[src/rtl/reg_file_dump_if.sv]
// rtl/reg_file_dump_if.sv - register-file dump sequencer bus: start/range, read port A, word stream
interface reg_file_dump_if #(
  parameter int DATA_W = 16,
  parameter int ADDR_W = 4
);
  logic              start;
  logic [ADDR_W-1:0] first_addr;
  logic [ADDR_W-1:0] last_addr;
  logic [ADDR_W-1:0] rd_addr;
  logic [DATA_W-1:0] rd_data;
  logic [DATA_W-1:0] out_data;
  logic [ADDR_W-1:0] out_addr;
  logic              out_valid;
  logic              out_ready;
  logic              busy;
  logic              done;

  modport master (
    input  start, first_addr, last_addr, rd_data, out_ready,
    output rd_addr, out_data, out_addr, out_valid, busy, done
  );

  modport slave (
    output start, first_addr, last_addr, rd_data, out_ready,
    input  rd_addr, out_data, out_addr, out_valid, busy, done
  );
endinterface

[src/rtl/reg_file_dump.sv]
// rtl/reg_file_dump.sv - sweeps register file read port A over a wrapping range and streams each word
module reg_file_dump #(
  parameter int DATA_W = 16,
  parameter int ADDR_W = 4
) (
  input  logic           clk,
  input  logic           nClear,
  reg_file_dump_if.master bus
);

  localparam logic [1:0] S_IDLE    = 2'd0;
  localparam logic [1:0] S_READ    = 2'd1;
  localparam logic [1:0] S_PRESENT = 2'd2;
  localparam logic [1:0] S_DONE    = 2'd3;

  logic [1:0]        state_q, state_d;
  logic [ADDR_W-1:0] cur_q, cur_d;
  logic [ADDR_W-1:0] last_q, last_d;
  logic [DATA_W-1:0] out_data_q, out_data_d;
  logic [ADDR_W-1:0] out_addr_q, out_addr_d;
  logic              out_valid_q, out_valid_d;

  always_comb begin
    state_d     = state_q;
    cur_d       = cur_q;
    last_d      = last_q;
    out_data_d  = out_data_q;
    out_addr_d  = out_addr_q;
    out_valid_d = out_valid_q;
    case (state_q)
      S_IDLE: begin
        if (bus.start) begin
          cur_d   = bus.first_addr;
          last_d  = bus.last_addr;
          state_d = S_READ;
        end
      end
      S_READ: begin
        // Snapshot here so later changes to the register are not reflected downstream.
        out_data_d  = bus.rd_data;
        out_addr_d  = cur_q;
        out_valid_d = 1'b1;
        state_d     = S_PRESENT;
      end
      S_PRESENT: begin
        if (out_valid_q && bus.out_ready) begin
          out_valid_d = 1'b0;
          if (cur_q == last_q) begin
            state_d = S_DONE;
          end else begin
            cur_d   = cur_q + 1'b1;
            state_d = S_READ;
          end
        end
      end
      default: begin
        state_d = S_IDLE;
      end
    endcase
  end

  always_ff @(posedge clk or negedge nClear) begin
    if (!nClear) begin
      state_q     <= S_IDLE;
      cur_q       <= '0;
      last_q      <= '0;
      out_data_q  <= '0;
      out_addr_q  <= '0;
      out_valid_q <= 1'b0;
    end else begin
      state_q     <= state_d;
      cur_q       <= cur_d;
      last_q      <= last_d;
      out_data_q  <= out_data_d;
      out_addr_q  <= out_addr_d;
      out_valid_q <= out_valid_d;
    end
  end

  // Read port A is only claimed while reading/presenting; elsewhere the datapath owns it.
  assign bus.rd_addr   = (state_q == S_READ || state_q == S_PRESENT) ? cur_q : '0;
  assign bus.out_data  = out_data_q;
  assign bus.out_addr  = out_addr_q;
  assign bus.out_valid = out_valid_q;
  assign bus.busy      = (state_q != S_IDLE);
  assign bus.done      = (state_q == S_DONE);

endmodule

[src/flat_wrapper.sv]
// flat-port wrapper written by rule: the top's interface ports become plain ports
module reg_file_dump_flat 
#(
  parameter int DATA_W = 16,
  parameter int ADDR_W = 4
)
  (clk, nClear, bus_start, bus_first_addr, bus_last_addr, bus_rd_data, bus_out_ready, bus_rd_addr, bus_out_data, bus_out_addr, bus_out_valid, bus_busy, bus_done);
  reg_file_dump_if #(.DATA_W(DATA_W), .ADDR_W(ADDR_W)) bus_i ();
  input  logic clk;
  input  logic nClear;
  input wire logic [$bits(bus_i.start)-1:0] bus_start;
  input wire logic [$bits(bus_i.first_addr)-1:0] bus_first_addr;
  input wire logic [$bits(bus_i.last_addr)-1:0] bus_last_addr;
  input wire logic [$bits(bus_i.rd_data)-1:0] bus_rd_data;
  input wire logic [$bits(bus_i.out_ready)-1:0] bus_out_ready;
  output wire logic [$bits(bus_i.rd_addr)-1:0] bus_rd_addr;
  output wire logic [$bits(bus_i.out_data)-1:0] bus_out_data;
  output wire logic [$bits(bus_i.out_addr)-1:0] bus_out_addr;
  output wire logic [$bits(bus_i.out_valid)-1:0] bus_out_valid;
  output wire logic [$bits(bus_i.busy)-1:0] bus_busy;
  output wire logic [$bits(bus_i.done)-1:0] bus_done;
  assign bus_i.start = bus_start;
  assign bus_i.first_addr = bus_first_addr;
  assign bus_i.last_addr = bus_last_addr;
  assign bus_i.rd_data = bus_rd_data;
  assign bus_i.out_ready = bus_out_ready;
  assign bus_rd_addr = bus_i.rd_addr;
  assign bus_out_data = bus_i.out_data;
  assign bus_out_addr = bus_i.out_addr;
  assign bus_out_valid = bus_i.out_valid;
  assign bus_busy = bus_i.busy;
  assign bus_done = bus_i.done;
  reg_file_dump #(.DATA_W(DATA_W), .ADDR_W(ADDR_W)) u_core (.clk(clk), .nClear(nClear), .bus(bus_i));
endmodule
[config.mk]
export PLATFORM = ihp-sg13g2
export DESIGN_NAME = reg_file_dump_flat
export DESIGN_NICKNAME = d
export VERILOG_FILES = /design/src/rtl/reg_file_dump_if.sv /design/src/rtl/reg_file_dump.sv /design/src/flat_wrapper.sv
export SDC_FILE = /design/constraint.sdc
export NUM_CORES = 1
export LEC_CHECK = 0
export BUFFER_PORTS_ARGS = -buffer_cell sg13g2_buf_2
export CAP_MARGIN = 40
export CORE_ASPECT_RATIO = 1.1
export CORE_MARGIN = 20
export CORE_UTILIZATION = 54
export CTS_CLUSTER_SIZE = 8
export DETAILED_ROUTE_END_ITERATION = 8
export PLACE_DENSITY = 0.86
export SYNTH_ARGS = -nofsm -noshare
export SYNTH_HDL_FRONTEND = slang
export SYNTH_SLANG_ARGS = --single-unit
export TNS_END_PERCENT = 5
[constraint.sdc]
create_clock -name clk -period 2.1 [get_ports clk]
set_input_delay 0.63 -clock clk [delete_from_list [all_inputs] [get_ports clk]]
set_output_delay 0.63 -clock clk [all_outputs]
set_load 0.05 [all_outputs]
==> reports/metrics.yaml, run 1 <==
run_status:
  status: "complete, no violations"
logic_synthesis:
  yosysMostFrequentCell: "dfrbpq_1"
  synth_commonest_cells: "dfrbpq_1, mux2_1, and2_1"
  synth_top_area_share_pct: 57.5
  avgSynthCellArea_um2: 22.6
  synth.ff_latch_count: 31
  synth.area.top_cells: "dfrbpq_1, mux2_1, and2_1"
  ys_warn_count: 1
  synthesis.nets: 145
  synthFlopType: "dfrbpq_1"
  syn_inst: 117
  synth_cell_types: 30
  synth_area_leader_cell: "dfrbpq_1"
  synth-seq-area-share_pct: 57.5
  synth_area_mm2: 0.00264
run:
  max_cap_viol_count: 0
timing:
  worstMarginPinSlew_ns: 0.228
  drv_fanout: 0
  grt_setup_unrepaired: "false"
  layout_min_cycle_time_ns: 1.73
  finalCritPeriodShare_pct: 82.3
  maxSlewHeadroom_pct: 90.9
  slew_viol_final: 0
  hold_viol: 0
  fin_setup_tns_ns: 0
  final.setup_skew_ns: 0.00556
  final-setup-viol-count: 0
  max_freq_mhz: 579
  fin_hold_ws_ns: 0.322
floorplan:
  ioPinCount: 55
  dieArea_mm2: 0.0121
  taps: 0
  row_count: 18
  core_mm2: 0.00451
  die_w_um: 107
  initial_utilization_pct: 58.6
  die_h_um: 113
worst_setup_path:
  critPathLaunch: "u_core.state_q[1]$_DFFE_PN0P_"
  critPathRequiredTime_ns: 1.47
  critPathBufInv: 1
  rr_worst_depth: 6
  reg2reg_from: "u_core.state_q[1]$_DFFE_PN0P_"
  reg2reg_slack_ns: 0.90
  critical_path_class: "reg2out"
  slowest_stage: "nor2b_1"
  slowest_delay_ns: 0.23
  crit_chain: "nor2b_1 -> or2_1 -> and2_1 -> buf_2"
  r2r-end: "u_core.cur_q[2]$_DFFE_PN0P_"
  end_kind: "output port"
  crit_fanout: 5
  critPathTopFamily: "simple AND/OR/NAND/NOR gates"
  crit_arrival_ns: 1.10
  start_kind: "register"
power_and_ir_drop:
  clockPowerShare_pct: 7.7
  p_int_uw: 1780
  p_sw_share_pct: 36.3
  power.density_mw_per_mm2: 869
  p_sw_uw: 1010
  combPwrFrac_pct: 44.1
  p_seq_share_pct: 48.2
  power_leakage_uw: 0.104
  irDropWorstVdd_mv: 4.81
min_path:
  hold_class: "reg2reg"
  whs_endpoint: "u_core.bus.out_data[7]$_DFFE_PN0P_"
  hp-start: "u_core.bus.out_data[7]$_DFFE_PN0P_"
  holdPathStages: 1
drt:
  drc_errors: 0
  wl_mm: 5.12
  drt_iter0_drc: 82
  dr.pass1.iters: 4
  antenna_left: 0
  vias: 1087
  via_per_inst: 5.78
  wl_per_cell_um: 27.2
finish:
  synthToLayoutAreaGrowth_pct: 21.6
  seqCellArea_mm2: 0.00152
  layout.nets: 217
  n_antenna_cell: 0
  fill_cells: 194
  layout-drive-gt1-share_pct: 36.7
  final_area_mm2: 0.00321
  multi_input_area_mm2: 0.00101
clocking:
  numCtsBuffers: 9
  cts.sinks: 31
  holdBufCountCts: 0
  ctsLongestPathBuffers: 2
  cts_root_buf: "buf_2"
  cts.clk_slew.worst_paths_ns: 0.05
  postCtsSetupBuffers: 0
  cts_tree: "built"
  htree_levels: 3
  clk_latency_ns: 0.24
  ctsResizeCount: 0
grt:
  grt_max_degree: 9
  grt_antenna_before_repair: 0
  grt_pass1_wl_mm: 7.60
  grt.overflow.total: 0
  track_usage_pct: 6.13
  grt_pass1_vias: 1158
place:
  dpl_cell_area_mm2: 0.00312
  portBuffers: 54
  finalWeightedCongestion: 0.494
  dp_hpwl_mm: 4.11
==> final cells by class <==
cell class	count	share of cell area, %
Timing Repair Buffer	65	17.7
Multi-Input combinational cell	77	31.4
Sequential cell	31	47.3
Inverter	5	0.847
Clock buffer	9	2.54
Clock inverter	1	0.169
==> layer usage <==
layer	vias up	routed length, um	track usage, %
Metal1	576	-	-
Metal2	503	2620	15.4
Metal3	8	2460	9.72
Metal4	0	46	0.0814
Metal5	-	0	0
==> worst max-delay path by stage <==
| stage | endpoint | slack, ns | depth (start not counted) |
|---|---|---|---|
| floorplan | bus_rd_addr[0] | 0.67 | 4 |
| global placement | u_core.cur_q[2]$_DFFE_PN0P_ | 0.67 | 6 |
| finish | bus_rd_addr[1] | 0.37 | 4 |
| detailed placement | u_core.cur_q[2]$_DFFE_PN0P_ | 0.61 | 6 |
| CTS | bus_rd_addr[1] | 0.38 | 4 |
| global route | bus_rd_addr[1] | 0.30 | 4 |
==> power by group through the flow <==
stage	registers (uW)	logic (uW)	clock network [uW]
6_report	1350	1230	214
5_1_grt	1370	1300	240
4_1_cts	1350	1240	219
3_5_place_dp	1360	1230	0
3_3_place_gp	1350	1210	0
2_1_floorplan	1660	634	0
==> cells in the final DEF, fill, tap and decap left out <==
cell / netlist / routed
o21ai_1: 1 / 1
nor3_1: 1 / 1
nand2b_2: 1 / 1
xnor2_1: 4 / 4
nor2b_2: 1 / 1
nor4_1: 1 / 1
nor3_2: 1 / 1
mux2_1: 26 / 26
buf_1: 0 / 11
nand2b_1: 4 / 4
nand2_2: 1 / 1
a221oi_1: 2 / 2
a21oi_1: 2 / 2
nand2_1: 3 / 3
nor2b_1: 1 / 1
inv_1: 5 / 6
a21oi_2: 1 / 1
nand4_1: 3 / 3
nand3b_1: 1 / 1
a21o_1: 1 / 1
and4_1: 1 / 1
a22oi_1: 1 / 1
or2_1: 2 / 2
buf_2: 2 / 63
nand3_1: 5 / 5
dfrbpq_1: 31 / 31
nor2_1: 5 / 5
mux2_2: 1 / 1
and2_1: 7 / 7
==> logic make-up after synthesis <==
logic type	synth area share, %
AO/OA/AOI/OAI	3.57
AND/OR/NAND/NOR	13.8
XOR/XNOR	2.20
buffers and inverters	4.33
flip-flops	57.5
multiplexers	18.6
==> per-stage QoR <==
stage | power [uW] | util [%] | instances | worst slack, ns
floorplan | 2290 | - | 117 | 0.673
global placement | 2550 | 69.3 | 178 | 0.671
detailed placement | 2590 | 69.3 | 178 | 0.607
CTS | 2810 | 71.3 | 188 | 0.376
global route | 2910 | 71.3 | 188 | 0.304
finish | 2790 | 71.3 | 188 | 0.372
==> sequential cells by signal, summed over array words and instances (netlist names) <==
register              count
u_core.bus.out_data      16
u_core.bus.out_addr       4
u_core.cur_q              4
u_core.last_q             4
u_core.state_q            2
u_core.bus.out_valid      1
==> worst register-to-register path: stages, from the launching register on <==
cell and delay (ns):
dfrbpq_1 0.21, buf_1 0.17, nand3_1 0.13, a21oi_2 0.08
buf_1 0.18, mux2_1 0.20, a221oi_1 0.09
Power figures use the tool's default switching activity.
==> inputs of run 2 (changes only) <==
--- a/config.mk
+++ b/config.mk
@@ -5,14 +5,15 @@
 export SDC_FILE = /design/constraint.sdc
 export NUM_CORES = 1
 export LEC_CHECK = 0
+export ABC_AREA = 1
 export BUFFER_PORTS_ARGS = -buffer_cell sg13g2_buf_2
 export CAP_MARGIN = 40
 export CORE_ASPECT_RATIO = 1.1
 export CORE_MARGIN = 20
-export CORE_UTILIZATION = 54
+export CORE_UTILIZATION = 49
 export CTS_CLUSTER_SIZE = 8
 export DETAILED_ROUTE_END_ITERATION = 8
-export PLACE_DENSITY = 0.86
+export PLACE_DENSITY = 0.8
 export SYNTH_ARGS = -nofsm -noshare
 export SYNTH_HDL_FRONTEND = slang
 export SYNTH_SLANG_ARGS = --single-unit
==> constraint.sdc (replaced) <==
create_clock -name clk -period 1.7 [get_ports clk]
set_input_delay 0.51 -clock clk [delete_from_list [all_inputs] [get_ports clk]]
set_output_delay 0.51 -clock clk [all_outputs]
set_load 0.05 [all_outputs]
==> reports/metrics.yaml, run 2 <==
logic_synthesis:
  synth_cell_types: 16  # was 30
  synth.area.top_cells: "dfrbpq_1, mux2_1, nand2_1"  # was dfrbpq_1, mux2_1, and2_1
  synthFlopType: "dfrbpq_1"  # unchanged
  synth.ff_latch_count: 31  # unchanged
  ys_warn_count: 1  # unchanged
  avgSynthCellArea_um2: 19.7  # was 22.6 um2
  syn_inst: 127  # was 117
  synth_area_leader_cell: "dfrbpq_1"  # unchanged
  yosysMostFrequentCell: "dfrbpq_1"  # unchanged
  synthesis.nets: 155  # was 145
  synth_area_mm2: 0.00250  # was 0.00264 mm2
  synth-seq-area-share_pct: 60.7  # was 57.5%
  synth_top_area_share_pct: 60.7  # was 57.5%
  synth_commonest_cells: "dfrbpq_1, nand2_1, mux2_1"  # was dfrbpq_1, mux2_1, and2_1
grt:
  track_usage_pct: 5.80  # was 6.13%
  grt_pass1_vias: 1127  # was 1158
  grt_antenna_before_repair: 0  # unchanged
  grt_pass1_wl_mm: 7.63  # was 7.60 mm
  grt.overflow.total: 0  # unchanged
  grt_max_degree: 9  # unchanged
worst_setup_path:
  rr_worst_depth: 9  # was 6
  critical_path_class: "reg2out"  # unchanged
  endpoint: "bus_rd_addr[0]"  # was bus_rd_addr[1]
  crit_arrival_ns: 0.96  # was 1.10 ns
  end_kind: "output port"  # unchanged
  crit_fanout: 6  # was 5
  reg2reg_slack_ns: 0.50  # was 0.90 ns
  critPathLaunch: "u_core.state_q[0]$_DFFE_PN0P_"  # was u_core.state_q[1]$_DFFE_PN0P_
  start_kind: "register"  # unchanged
  r2r-end: "u_core.cur_q[3]$_DFFE_PN0P_"  # was u_core.cur_q[2]$_DFFE_PN0P_
  reg2reg_from: "u_core.state_q[1]$_DFFE_PN0P_"  # unchanged
  critPathRequiredTime_ns: 1.19  # was 1.47 ns
place:
  dpl_cell_area_mm2: 0.00304  # was 0.00312 mm2
  finalWeightedCongestion: 0.581  # was 0.494
  dp_hpwl_mm: 4.07  # was 4.11 mm
  portBuffers: 54  # unchanged
  post-place-ws_ns: 0.356  # was 0.607 ns
floorplan:
  die_w_um: 108  # was 107 um
  ioPinCount: 55  # unchanged
  taps: 0  # unchanged
  die_h_um: 115  # was 113 um
  dieArea_mm2: 0.0124  # was 0.0121 mm2
  initial_utilization_pct: 51.5  # was 58.6%
  row_count: 19  # was 18
  core_mm2: 0.00486  # was 0.00451 mm2
timing:
  drv_fanout: 0  # unchanged
  slew_viol_final: 0  # unchanged
  max_freq_mhz: 682
  final.setup_skew_ns: 0.00245  # was 0.00556 ns
  hold_viol: 0  # unchanged
  grt_setup_unrepaired: "false"  # unchanged
  worstMarginPinSlew_ns: 0.305  # was 0.228 ns
  fin_setup_tns_ns: 0  # unchanged
  maxSlewHeadroom_pct: 87.8  # was 90.9%
  finalCritPeriodShare_pct: 86.3
  layout_min_cycle_time_ns: 1.47
  fin_hold_ws_ns: 0.306  # was 0.322 ns
  final-setup-viol-count: 0  # unchanged
  fin_ws_ns: 0.233  # was 0.372 ns
clocking:
  clk_latency_ns: 0.21  # was 0.24 ns
  cts_tree: "built"  # unchanged
  numCtsBuffers: 9  # unchanged
  cts.sinks: 31  # unchanged
  cts_root_buf: "buf_4"  # was buf_2
  ctsLongestPathBuffers: 2  # unchanged
  cts.clk_slew.worst_paths_ns: 0.04  # was 0.05 ns
  htree_levels: 3  # unchanged
  holdBufCountCts: 0  # unchanged
drt:
  drt_iter0_drc: 52  # was 82
  wl_mm: 4.90  # was 5.12 mm
  drc_errors: 0  # unchanged
  via_per_inst: 5.54  # was 5.78
  vias: 1097  # was 1087
  dr.pass1.iters: 4  # unchanged
  wl_per_cell_um: 24.8  # was 27.2 um
  antenna_left: 0  # unchanged
finish:
  synthToLayoutAreaGrowth_pct: 27.2  # was 21.6%
  layout.nets: 227  # was 217
  layout-drive-gt1-share_pct: 35.4  # was 36.7%
  final_common_cell: "buf_2"  # unchanged
  layout_common_cells: "buf_2, dfrbpq_1, nand2_1"  # was buf_2, dfrbpq_1, mux2_1
  final_area_mm2: 0.00318  # was 0.00321 mm2
  fin_util_pct: 65.5  # was 71.3%
  n_antenna_cell: 0  # unchanged
  largest_reg_flops: 16  # unchanged
min_path:
  hold_class: "reg2reg"  # unchanged
power_and_ir_drop:
  irDropWorstVdd_mv: 4.86  # was 4.81 mV
  power.density_mw_per_mm2: 1080  # was 869 mW/mm2
  power_leakage_uw: 0.127  # was 0.104 uW
run:
  max_cap_viol_count: 0  # unchanged
run_status:
  status: "complete, no violations"  # unchanged
[run 2: cell type report]
cell class              count  area, um2
clock buffers               9        131
clock inverters             1       5.44
fillers                   237       1680
inverters                  10       65.3
multi-input cells          82        891
flip-flops and latches     31       1520
repair buffers             65        572
[run 2: cell families (layout without fill, tap and decap cells)]
| family | Yosys count | after routing | share of synthesized area, % |
|---|---|---|---|
| AO/OA/AOI/OAI | 11 | 11 | 3.99 |
| buffers and inverters | 14 | 85 | 3.84 |
| AND/OR/NAND/NOR | 47 | 47 | 14.6 |
| flip-flops | 31 | 31 | 60.7 |
| multiplexers | 20 | 20 | 14.5 |
| XOR/XNOR | 4 | 4 | 2.32 |
[run 2: repair_timing]
action | in CTS | in global routing
setup endpoints to repair | 0 | 1
gates resized for setup | 0 | 1
setup buffers | 0 | 0
[run 2: per-layer routing]
metal	global-route usage, %	routed length, um	part of all wire [%]	vias to the layer above
Metal3	9.21	2300	47	20
Metal2	14.9	2530	52	495
Metal4	0	80	1.6	0
Metal1	-	-	-	582
Metal5	0	0	0	-
[run 2: how the worst min path moves through the flow]
stage | cells after the start | endpoint | startpoint | slack, ns
after floorplan | 2 | u_core.cur_q[2]$_DFFE_PN0P_ | u_core.cur_q[2]$_DFFE_PN0P_ | 0.28
after global placement | 2 | u_core.cur_q[2]$_DFFE_PN0P_ | u_core.cur_q[2]$_DFFE_PN0P_ | 0.29
after detailed placement | 2 | u_core.cur_q[2]$_DFFE_PN0P_ | u_core.cur_q[2]$_DFFE_PN0P_ | 0.30
after CTS | 2 | u_core.cur_q[2]$_DFFE_PN0P_ | u_core.cur_q[2]$_DFFE_PN0P_ | 0.31
after global routing | 2 | u_core.cur_q[2]$_DFFE_PN0P_ | u_core.cur_q[2]$_DFFE_PN0P_ | 0.32
final | 2 | u_core.bus.out_addr[2]$_DFFE_PN0P_ | u_core.bus.out_addr[2]$_DFFE_PN0P_ | 0.31
[run 2: stage by stage]
| step | total power, uW | std cells |
|---|---|---|
| 4_1_cts | 3460 | 198 |
| 3_5_place_dp | 3100 | 188 |
| 6_report | 3440 | 198 |
| 5_1_grt | 3600 | 198 |
| 3_3_place_gp | 3060 | 188 |
| 2_1_floorplan | 2670 | 127 |
[run 2: critical path: stages, from the launching register on]
cell,delay [ns]
dfrbpq_1,0.21
inv_1,0.07
nor2_2,0.11
nor2_1,0.11
nor2_1,0.08
buf_2,0.16
[run 2: power by group]
part	internal, uW	switching, uW
Clock	195	160
Sequential	1500	146
Combinational	516	923
